`src/rtl/bomb_controller.sv`:
```
// bomb_controller: countdown controller for the bomb detonator.
// It takes debounced button levels and detects their rising edges internally.
// It runs the SET / ARMED / DEFUSED / EXPLODED state machine.
// Time is kept in BCD so the 7-segment decoder reads tens/ones directly.
//
// Ports:
//   clk, rst_n        system clock, asynchronous active-low reset
//   btn_inc           debounced level: increment set time
//   btn_start         debounced level: arm, or restart after the end
//   btn_defuse        debounced level: defuse while armed
//   tens, ones        BCD digits of the remaining or set time (registered)
//   armed, defused,
//   exploded          one-hot state indicators, all zero in SET (registered)
//   blink             LED blink drive (registered)
//
// Optional feature: define BOMB_INC_REPEAT_EN to enable auto-repeat on a
// held btn_inc while in SET (one extra increment every REPEAT_CYCLES).
module bomb_controller #(
  parameter int TICK_CYCLES   = 50_000_000,
  parameter int INIT_TIME     = 30,
  parameter int MAX_TIME      = 99,
  parameter int REPEAT_CYCLES = 12_500_000
) (
  input  logic       clk,
  input  logic       rst_n,
  input  logic       btn_inc,
  input  logic       btn_start,
  input  logic       btn_defuse,
  output logic [3:0] tens,
  output logic [3:0] ones,
  output logic       armed,
  output logic       defused,
  output logic       exploded,
  output logic       blink
);

  typedef enum logic [1:0] {
    ST_SET,
    ST_ARMED,
    ST_DEFUSED,
    ST_EXPLODED
  } state_t;

  localparam int PW = $clog2(TICK_CYCLES);

  localparam logic [PW-1:0] TICK_LAST = PW'(TICK_CYCLES - 1);
  localparam logic [PW-1:0] TICK_HALF = PW'(TICK_CYCLES / 2);

  localparam logic [3:0] INIT_TENS = 4'(INIT_TIME / 10);
  localparam logic [3:0] INIT_ONES = 4'(INIT_TIME % 10);
  localparam logic [3:0] MAX_TENS  = 4'(MAX_TIME / 10);
  localparam logic [3:0] MAX_ONES  = 4'(MAX_TIME % 10);

  state_t        state;
  state_t        state_nxt;
  logic [PW-1:0] pre;
  logic [PW-1:0] pre_nxt;
  logic [3:0]    tens_nxt;
  logic [3:0]    ones_nxt;
  logic          armed_nxt;
  logic          defused_nxt;
  logic          exploded_nxt;
  logic          blink_nxt;

  // Edge detection. The press pulses are registered, so a level first
  // sampled high at edge k acts on the state machine at edge k+1.
  logic prev_inc;
  logic prev_start;
  logic prev_defuse;
  logic press_inc;
  logic press_start;
  logic press_defuse;

  logic rep_fire;
  logic inc_evt;
  logic time_zero;
  logic time_max;
  logic time_one;

  always_ff @(posedge clk or negedge rst_n) begin
    if (!rst_n) begin
      prev_inc     <= 1'b0;
      prev_start   <= 1'b0;
      prev_defuse  <= 1'b0;
      press_inc    <= 1'b0;
      press_start  <= 1'b0;
      press_defuse <= 1'b0;
    end else begin
      prev_inc     <= btn_inc;
      prev_start   <= btn_start;
      prev_defuse  <= btn_defuse;
      press_inc    <= btn_inc & ~prev_inc;
      press_start  <= btn_start & ~prev_start;
      press_defuse <= btn_defuse & ~prev_defuse;
    end
  end

`ifdef BOMB_INC_REPEAT_EN
  // Auto-repeat: counts cycles of continuous hold (level high on two
  // consecutive samples) while in SET. Each wrap adds one increment.
  localparam int RW = (REPEAT_CYCLES > 1) ? $clog2(REPEAT_CYCLES) : 1;
  localparam logic [RW-1:0] REP_LAST = RW'(REPEAT_CYCLES - 1);

  logic [RW-1:0] rep_cnt;
  logic          holding;

  assign holding  = (state == ST_SET) && btn_inc && prev_inc;
  assign rep_fire = holding && (rep_cnt == REP_LAST);

  always_ff @(posedge clk or negedge rst_n) begin
    if (!rst_n) begin
      rep_cnt <= '0;
    end else if (!holding || rep_fire) begin
      rep_cnt <= '0;
    end else begin
      rep_cnt <= rep_cnt + 1'b1;
    end
  end
`else
  assign rep_fire = 1'b0;
`endif

  assign inc_evt   = press_inc | rep_fire;
  assign time_zero = (tens == 4'd0) && (ones == 4'd0);
  assign time_one  = (tens == 4'd0) && (ones == 4'd1);
  assign time_max  = (tens == MAX_TENS) && (ones == MAX_ONES);

  // State, time and prescaler register; status outputs are registered
  // copies of the decoded next state so every output comes from a flop.
  always_ff @(posedge clk or negedge rst_n) begin
    if (!rst_n) begin
      state    <= ST_SET;
      pre      <= '0;
      tens     <= INIT_TENS;
      ones     <= INIT_ONES;
      armed    <= 1'b0;
      defused  <= 1'b0;
      exploded <= 1'b0;
      blink    <= 1'b0;
    end else begin
      state    <= state_nxt;
      pre      <= pre_nxt;
      tens     <= tens_nxt;
      ones     <= ones_nxt;
      armed    <= armed_nxt;
      defused  <= defused_nxt;
      exploded <= exploded_nxt;
      blink    <= blink_nxt;
    end
  end

  always_comb begin
    state_nxt = state;
    tens_nxt  = tens;
    ones_nxt  = ones;
    // The prescaler only runs in ARMED; every other path leaves it cleared,
    // which also covers the clear on arming and on restart.
    pre_nxt   = '0;

    unique case (state)
      ST_SET: begin
        // Start is judged on the pre-increment time; a simultaneous
        // increment is dropped.
        if (press_start && !time_zero) begin
          state_nxt = ST_ARMED;
        end else if (press_start) begin
          // Start at 00 is ignored, and the increment is still dropped.
        end else if (inc_evt) begin
          if (time_max) begin
            tens_nxt = 4'd0;
            ones_nxt = 4'd0;
          end else if (ones == 4'd9) begin
            tens_nxt = tens + 4'd1;
            ones_nxt = 4'd0;
          end else begin
            ones_nxt = ones + 4'd1;
          end
        end
      end

      ST_ARMED: begin
        // Defuse beats a coincident final tick: time stays frozen.
        if (press_defuse) begin
          state_nxt = ST_DEFUSED;
        end else if (pre == TICK_LAST) begin
          if (ones == 4'd0) begin
            tens_nxt = tens - 4'd1;
            ones_nxt = 4'd9;
          end else begin
            ones_nxt = ones - 4'd1;
          end
          if (time_one) begin
            state_nxt = ST_EXPLODED;
          end
        end else begin
          pre_nxt = pre + 1'b1;
        end
      end

      ST_DEFUSED, ST_EXPLODED: begin
        if (press_start) begin
          state_nxt = ST_SET;
          tens_nxt  = INIT_TENS;
          ones_nxt  = INIT_ONES;
        end
      end

      default: begin
        state_nxt = ST_SET;
      end
    endcase

    armed_nxt    = (state_nxt == ST_ARMED);
    defused_nxt  = (state_nxt == ST_DEFUSED);
    exploded_nxt = (state_nxt == ST_EXPLODED);
    blink_nxt    = ((state_nxt == ST_ARMED) && (pre_nxt < TICK_HALF)) ||
                   (state_nxt == ST_EXPLODED);
  end

endmodule

```
`config.mk`:
```
export PLATFORM = asap7
export DESIGN_NAME = bomb_controller
export DESIGN_NICKNAME = d
export VERILOG_FILES = /design/src/rtl/bomb_controller.sv
export SDC_FILE = /design/constraint.sdc
export NUM_CORES = 1
export LEC_CHECK = 0
export ABC_AREA = 1
export BUFFER_PORTS_ARGS = -buffer_cell BUFx2_ASAP7_75t_R
export CAP_MARGIN = 20
export CORE_MARGIN = 2
export CORE_UTILIZATION = 65
export CORNER = BC
export CTS_CLUSTER_SIZE = 30
export DETAILED_ROUTE_END_ITERATION = 7
export PLACE_DENSITY_LB_ADDON = 0.1
export SYNTH_ARGS = -nofsm -noshare
export SYNTH_HDL_FRONTEND = slang
export SYNTH_SLANG_ARGS = --single-unit
```
`constraint.sdc`:
```
# times in ps, capacitances in fF
create_clock -name clk -period 580 [get_ports clk]
set_input_delay 0 -clock clk [delete_from_list [all_inputs] [get_ports clk]]
set_output_delay 0 -clock clk [all_outputs]
set_load 0.5 [all_outputs]
```
==> run metrics, run 1 <==
worst slew pin tran=115.3 ps; post-synthesis register bit count=46; # rows=30; syn_area_per_cell=between 0.1 and 0.15 sq um; DR iter-0 viols=79; number of I/O pins=17; most frequent cells in the layout=INVx1, NOR2x1, NAND2x1, DFFASRHQNx1, TIEHIx1; Crit-path slowest cell=DFFASRHQNx1; unrepaired setup endpoints after global routing=false; Root Driver=BUFx2; final worst slack=between 300 and 400 ps; crit-path cells=NOR2x2 -> NAND2x2 -> INVx1 -> NAND2x1 -> NOR2x1 -> AOI21x1 -> NAND2x1 -> OAI21x1 -> NOR2x1 -> NAND3x1 -> NAND2x1 -> AOI21x1; gate count after technology mapping=343; Placed Cells incl. Taps=460; core box area=66.48 sq um; Final ANT Viol Nets=0; warnings from Yosys=1; Vias=roughly 2900; Die Area=150.3 sq um; M4 routed WL=48 um; Area Growth Syn to Fin=14.66%; peak supply drop=1.863 mV; CP Max Fanout=15; Worst Setup Path Type=flop to flop; M2 WL=285 um; via/cell ratio=5.930; CP Launch Type=flop; Post-Place Setup Slack=316.6 ps; Max Used Layer=M5; All-Layer GR Usage=5.776%; period utilization=46.29%; post-synth top area cell=DFFASRHQNx1; Critical Path RT=about 610 ps; M3 Wirelength=348 um; Worst path max stage delay=56 ps; ys async rst share=100.0%; fraction of post-synthesis cell area in the top cell type by area=39.32%; Reg clk slew, reported paths=29 ps; Port-buffer cells=16; Rel. slew slack=63.96%; count of unique library cells instantiated by Yosys=27; fmax=3.724 GHz; fin crit period=268.5 ps; hold crit path type=input port to asynchronous set/reset pin; later-pin clock latency in the skew report=40 ps; placed instance area=around 50 sq um; Finished Layout Cells=484; Final nets=428; setup_tns=0 ps; sequential fraction of the synthesis area=39.32%; CTS buffer count=5; initial core utilization=66.71%; HPWL after DPL=526 um; post-synthesis cell area=around 44 sq um; Setup Skew=roughly 3.9 ps; WL/cell=1.426 um; P per Cell Area=7469 nW/um^2; Final Hold Fails=0; first-pass GRT wire length=1175 um; layout cell share with drive strength beyond 1=between 20% and 30%; vias in the first global route=2686; final instance area=about 51 sq um; most common cell after layout, fill and taps aside=INVx1; depth of the CTS H-tree=2; Area contributors post-synth=DFFASRHQNx1, NOR2x1, NAND2x1; total congestion overflow=0; routability cong.=about 0.6; Post-synth top flop=DFFASRHQNx1; Sink Count=46; die span in x=between 10 and 15 um; height of the chip=12.26 um; Critical Path End Type=flop; clock tree buffer depth=2; final slew viol count=0; largest net degree at the start of global routing=26; Initial DRT Pass Iterations=3; endpoints failing setup=0; Critical Path Most Common Cell=NAND2x1; max_cap viols=0; CTS tree=done; Arr. time, crit path=296 ps; DRC violations left=0; Leak Pwr=0.02363 uW; final WL=between 600 and 700 um; ANT cells=0; status=complete, no violations
## per-stage QoR
stage | power, uW | hold WS (ps) | util, %
6_report | 379.8 | 0.7987 | 76.49
5_1_grt | 395.0 | 1.882 | 76.49
4_1_cts | 381.2 | 1.496 | 76.49
3_5_place_dp | 310.2 | 2.015 | 73.46
3_3_place_gp | 308.4 | 1.918 | 73.46
2_1_floorplan | 283.8 | -25.79 | -
## final cells by class
cell class                      instances  area (sq um)
Fill cell                             371         15.63
Multi-Input combinational cell        233         23.90
Tap cell                               60         1.750
Inverter                               59         2.581
Sequential cell                        46         17.44
Clock buffer                            8        0.8456
Timing Repair Buffer                   32         2.333
Tie cell                               46         2.012
## critical path: cells and delay by family, from the launching register on
family,cells,cell delay [ps]
buffers and inverters,1,13
flip-flops,1,56
AND/OR/NAND/NOR,8,114
AO/OA/AOI/OAI,3,69
## logic make-up after synthesis
logic type             after synthesis  synth area share, %
AO/OA/AOI/OAI                       47                11.11
XOR/XNOR                            14                5.062
buffers and inverters               63                6.706
flip-flops                          46                39.32
other                                1              0.09862
AND/OR/NAND/NOR                    172                37.71
## synth_stat cells, types with 2 or more instances
cell / instances
BUFx3: 2
XNOR2x2: 2
OR5x1: 2
AO32x1: 3
AND2x2: 25
NOR2x2: 9
NAND2x2: 4
OAI21x1: 14
AOI21x1: 8
NOR2x1: 56
AO21x1: 17
NAND2x1: 49
AND3x1: 8
AND4x1: 4
OR2x2: 3
INVx1: 59
OA21x2: 4
NAND3x1: 7
XOR2x2: 12
NOR3x1: 3
DFFASRHQNx1: 46
## timing repair
action,4_1_cts,5_1_grt
endpoints found under the setup margin,0,0
hold buffers,16,0
setup buffers,0,0
endpoints found under the hold margin,50,0
resized for setup,0,0
## metal layers
layer  track usage, %  vias up
M3              12.03      127
M1                  -     1166
M2              13.55     1564
M4              1.329       13
M7                  0        -
M5             0.9539        0
M6                  0        0
## worst paths after layout
kind	startpoint	to	slack [ps]	cells past startpoint
worst max register to register	pre[0]$_DFF_PN0_	blink$_DFF_PN0_	311	12
min in group clk	btn_start	prev_start$_DFF_PN0_	6	5
worst min-delay path	rst_n	pre[14]$_DFF_PN0_	0.8	4
worst min register to register	prev_defuse$_DFF_PN0_	press_defuse$_DFF_PN0_	40	1
worst max-delay path	pre[0]$_DFF_PN0_	blink$_DFF_PN0_	311	12
max in group asynchronous	rst_n	pre[16]$_DFF_PN0_	510	5
## state kept, by name, summed over array words and instances (netlist names), 2 cells and up
| name | count |
|---|---|
| ones | 4 |
| tens | 4 |
| pre | 26 |
| state | 2 |
## power by group
| group | internal [uW] | total (uW) | switching [uW] |
|---|---|---|---|
| sequential | 104 | 124 | 19.9 |
| combinational | 84.0 | 186 | 102 |
| clock | 33.3 | 69.9 | 36.6 |
(Power assumes the default switching activity.)
==> run 2, diff against run 1 <==
Settings changed: CORE_UTILIZATION 65 to 61.
Clock period 580 ps to 250 ps, I/O delays scaled along.
==> run 2 against run 1 <==
Compared with the run above:
- critical path depth unchanged
- fmax is 11% higher
- setup slack lost 300 ps
- clock power up 70%
- core utilization decreased by 0.29 points
- clock skew grew 0.47 ps
- sequential cell count unchanged
- via count grew 4.6%
- die area up 4.4%
- register-to-register slack lost 300 ps
- clock-buffer cell count down 1
- worst hold slack got worse by 0.50 ps
- critical endpoint unchanged
- largest power group unchanged
==> run metrics, run 2 (synthesized netlist as in run 1, its figures left out) <==
CTS tree=done; Placed Cells incl. Taps=between 400 and 500; CTS buffer count=5; DR iter-0 viols=96; Crit-path slowest cell=DFFASRHQNx1; number of I/O pins=17; CP Launch Type=flop; most frequent cells in the layout=INVx1, NOR2x1, NAND2x1, DFFASRHQNx1, TIEHIx1; most common cell after layout, fill and taps aside=INVx1; CP Max Fanout=5; Setup Skew=roughly 4.3 ps; largest net degree at the start of global routing=40; Port-buffer cells=16; routability cong.=0.5832; Critical Path End Type=flop; later-pin clock latency in the skew report=40 ps; final instance area=roughly 52 sq um; Final Util=76.20%; Final nets=around 440; ANT cells=0; peak supply drop=4.158 mV; P per Cell Area=16460 nW/um^2; depth of the CTS H-tree=2; first-pass GRT wire length=1224 um; initial core utilization=65.00%; Critical Path RT=278 ps; Die Area=156.9 sq um; Rel. slew slack=57.94%; status=complete, no violations; Final ANT Viol Nets=0; total congestion overflow=0; endpoints failing setup=0; Vias=3003; # rows=30; hold crit path type=input port to asynchronous set/reset pin; Area Growth Syn to Fin=17.23%; height of the chip=roughly 13 um; clock tree buffer depth=2; Worst path max stage delay=between 50 and 60 ps; max_cap viols=0; max reg flops=26; vias in the first global route=2807; Arr. time, crit path=roughly 270 ps; WL/cell=1.475 um; Reg clk slew, reported paths=28 ps; Final Hold Fails=0; All-Layer GR Usage=around 6%; period utilization=96.53%; Leak Pwr=0.02579 uW; Top reg by flops=pre; Top delay family on crit path=simple AND/OR/NAND/NOR gates; Initial DRT Pass Iterations=2; core box area=68.23 sq um; fmax=4.144 GHz; HPWL after DPL=slightly below 600 um; Critical Path Most Common Cell=NAND2x1; Sink Count=46; worst slew pin tran=134.6 ps; via/cell ratio=6.018; Total Power=approximately 860 uW; layout cell share with drive strength beyond 1=26.42%; fin crit period=approximately 240 ps; Root Driver=BUFx2; final slew viol count=0; Worst Setup Path Type=flop to flop; placed instance area=49.95 sq um; die span in x=12.53 um; DRC violations left=0; WHS=slightly below 0.3 ps; Regs by FF count=pre (26), ones (4), tens (4); Finished Layout Cells=499; final WL=736 um; CP Buf/Inv Count=1; crit-path cells=NOR2x2 -> NAND2x2 -> NOR2x2 -> NAND2x2 -> BUFx3 -> OAI21x1 -> NAND2x1 -> OR2x2 -> NAND2x1 -> AOI21x1 -> NAND2x1 -> AOI21x1
## run 2: changes by cell type in the layout (fill, tap and decap cells not counted)
| cell | change |
|---|---|
| BUFx3 | +16 |
| BUFx12 | -1 |
| BUFx6f | +1 |
| BUFx8 | -1 |
## run 2: metal layers
metal	global-route usage, %	part of all wire (%)	wire length (um)	vias up
M7	0	0	0	-
M4	1.735	9.2	68	15
M6	0	0	0	0
M2	13.23	36	265	1637
M1	-	-	-	1197
M3	12.92	53	392	154
M5	1.088	1.2	9	0
## run 2: tightest hold or removal path, delay by kind of cell
kind | cells | cell delay [ps]
buffers and inverters | 3 | 70
## run 2: layout make-up
class / count / area, sq um
clock buffer: 7 / 0.5103
fill: 377 / 16.24
inverter: 59 / 2.581
multi-input combinational: 233 / 23.90
sequential: 46 / 17.44
tap: 60 / 1.750
tie: 46 / 2.012
timing repair buffer: 48 / 3.805
## run 2: worst paths after layout
path,cells past startpoint,to,slack [ps],start
max,12,blink$_DFF_PN0_,9,pre[1]$_DFF_PN0_
max reg2reg,12,blink$_DFF_PN0_,9,pre[1]$_DFF_PN0_
min reg2reg,1,press_defuse$_DFF_PN0_,41,prev_defuse$_DFF_PN0_
max in group asynchronous,4,tens[3]$_DFFE_PN0P_,189,rst_n
min in group clk,5,prev_inc$_DFF_PN0_,4,btn_inc
min,3,press_start$_DFF_PN0_,0.3,rst_n
## run 2: stage by stage
step | TNS, ps | worst slack (ps)
3_5_place_dp | 0 | 7.967
4_1_cts | 0 | 2.835
3_3_place_gp | 0 | 12.81
6_report | 0 | 8.681
2_1_floorplan | 0 | 11.14
5_1_grt | -0.7569 | -0.7569
## run 2: timing repair
item / 4_1_cts / 5_1_grt
resized for setup: 0 / 0
hold buffers: 15 / 0
endpoints found under the setup margin: 0 / 1
endpoints found under the hold margin: 50 / 0
setup buffers: 0 / 5
## run 2: power by group
part / leakage (uW) / internal, uW / total (uW) / switching (uW)
logic: 0.0207 / 208 / 448 / 241
clock network: 0.000304 / 37.4 / 119 / 81.4
registers: 0.00481 / 242 / 289 / 46.4
total: 0.0258 / 487 / 856 / 368
==> run 3, diff against run 2 <==
Settings changed: CORE_UTILIZATION 61 to 56.
Clock period 250 ps to 210 ps, I/O delays scaled along.
==> run 3 against run 2 <==
Compared with the run above:
- the flow now finishes with violations (negative setup slack)
- sequential share of layout area is 4.0 points lower
- critical path depth increased by 1
- combinational power rose by 44%
- highest routed layer unchanged
- cell area is 13% higher
- final cell count rose by 15%
- first-iteration DRC count down 48%
- core utilization is 1.4 points higher
==> run metrics, run 3 (synthesized netlist as in run 1, its figures left out) <==
Root Driver=BUFx2; die span in x=12.90 um; Reg-to-Reg Start=pre[5]$_DFF_PN0_; Arr. time, crit path=about 260 ps; fmax=4.376 GHz; endpoints failing setup=15; core box area=approximately 76 sq um; CTS buffer count=5; R2R Path End=blink$_DFF_PN0_; Final Hold Fails=0; CP Max Fanout=7; largest net degree at the start of global routing=25; clock tree buffer depth=2; P per Cell Area=19660 nW/um^2; Post-Place Setup Slack=-18.96 ps; WL/cell=1.374 um; worst slew pin tran=77.54 ps; CP Launch Type=flop; Final ANT Viol Nets=0; failing checks=negative setup slack; Reg clk slew, reported paths=between 30 and 40 ps; final worst slack=-18.51 ps; Vias=around 3200; reg2reg setup slack=-19 ps; Sink Count=46; period utilization=108.8%; Regs by FF count=pre (26), ones (4), tens (4); initial core utilization=between 50% and 60%; later-pin clock latency in the skew report=around 42 ps; Worst Setup Path Type=flop to flop; Setup Skew=4.610 ps; final WL=786 um; peak supply drop=5.593 mV; path depth of the worst reg2reg path=13; All-Layer GR Usage=5.970%; total congestion overflow=0; hold depth=5; Area Growth Syn to Fin=33.04%; most frequent cells in the layout=BUFx3, INVx1, NOR2x1, NAND2x1; # fillers=approximately 430; DRC violations left=0; ANT cells=0; Top reg by flops=pre; Worst Min Path Start=btn_defuse; Initial DRT Pass Iterations=3; Rel. slew slack=between 70 and 80%; Final nets=512; HPWL after DPL=638.4 um; height of the chip=~13 um; most common cell after layout, fill and taps aside=BUFx3; layout cell share with drive strength beyond 1=37.60%; CTS tree=done; Critical Path End Type=flop; Finished Layout Cells=around 570; Placed Cells incl. Taps=533; Die Area=166.4 sq um; fin crit period=228.5 ps; # rows=32; Port-buffer cells=16; Hold Path Sink=prev_defuse$_DFF_PN0_; unrepaired setup endpoints after global routing=true; Leak Pwr=about 0.035 uW; depth of the CTS H-tree=2; max reg flops=26; DR iter-0 viols=50; routability cong.=0.5827; Critical Path RT=~240 ps; first-pass GRT wire length=1329 um; number of I/O pins=17; vias in the first global route=3013; final slew viol count=0; hold crit path type=input port to flop; max_cap viols=0; via/cell ratio=5.561; status=finished, violations left
-- run 3: cell count changes in the layout (fill, tap and decap cells not counted), sizes merged --
cell / previous run / this run
INV: 59 / 61
BUF: 55 / 122
-- run 3: cell type report --
class / count / area, sq um / area share, %
Multi-Input combinational cell: 233 / 24.32 / 41.22
Sequential cell: 46 / 17.44 / 29.55
Timing Repair Buffer: 116 / 9.987 / 16.93
Inverter: 59 / 2.595 / 4.398
Tie cell: 46 / 2.012 / 3.410
Tap cell: 64 / 1.866 / 3.163
Clock buffer: 6 / 0.5978 / 1.013
Clock inverter: 2 / 0.1895 / 0.3212
-- run 3: repair_timing --
action | in CTS | in global routing
hold endpoints to repair | 52 | 1
gates resized for setup | 7 | 0
cloned | 0 | 0
setup buffers | 10 | 2
pin swaps | 16 | 9
hold buffers | 18 | 1
endpoints found under the setup margin | 16 | 22
-- run 3: where the power goes --
group	switching (uW)	internal (uW)	total, uW
Combinational	325	321	647
Clock	115	72.9	188
Sequential	37.0	288	325
-- run 3: how the worst max path moves through the flow --
| stage | start | endpoint | cells past startpoint |
|---|---|---|---|
| 4_1_cts | pre[2]$_DFF_PN0_ | blink$_DFF_PN0_ | 11 |
| 3_3_place_gp | pre[1]$_DFF_PN0_ | blink$_DFF_PN0_ | 11 |
| 5_1_grt | pre[1]$_DFF_PN0_ | blink$_DFF_PN0_ | 11 |
| 6_report | pre[5]$_DFF_PN0_ | blink$_DFF_PN0_ | 13 |
| 3_5_place_dp | pre[1]$_DFF_PN0_ | blink$_DFF_PN0_ | 11 |
| 2_1_floorplan | pre[6]$_DFF_PN0_ | blink$_DFF_PN0_ | 10 |
-- run 3: worst max-delay path, stage by stage (launching register included) --
cell,delay (ps)
DFFASRHQNx1,54
NOR2x2,18
BUFx3,16
NAND2x1,7
NOR2x1,9
NAND2x1,8
OAI21x1,13
BUFx6f,18
NOR2x2,11
NAND2x1,12
NOR2x1,13
NAND3x1,14
NAND2x1,10
AOI21x1,9
-- run 3: per-stage QoR --
step	utilization, %	power, uW	setup TNS (ps)	hold slack [ps]	cell area, sq um
floorplan	-	785.3	-25.37	-25.79	46.34
global placement	72.70	948.9	-39.78	1.960	55.29
detailed placement	72.70	954.1	-49.75	2.027	55.29
CTS	77.26	1164	-136.4	0.1085	58.76
global route	77.59	1204	-292.1	-0.5916	59.01
finish	77.59	1160	-125.8	2.477	59.01
-- run 3: per-layer routing --
| metal | global-route usage (%) | up-vias | part of all wire, % | wire [um] |
|---|---|---|---|---|
| M1 | - | 1333 | - | - |
| M2 | 13.52 | 1705 | 39 | 306 |
| M3 | 12.95 | 125 | 53 | 414 |
| M4 | 1.100 | 18 | 6.7 | 53 |
| M5 | 1.201 | 0 | 1.5 | 12 |
| M6 | 0 | 0 | 0 | 0 |
| M7 | 0 | - | 0 | 0 |
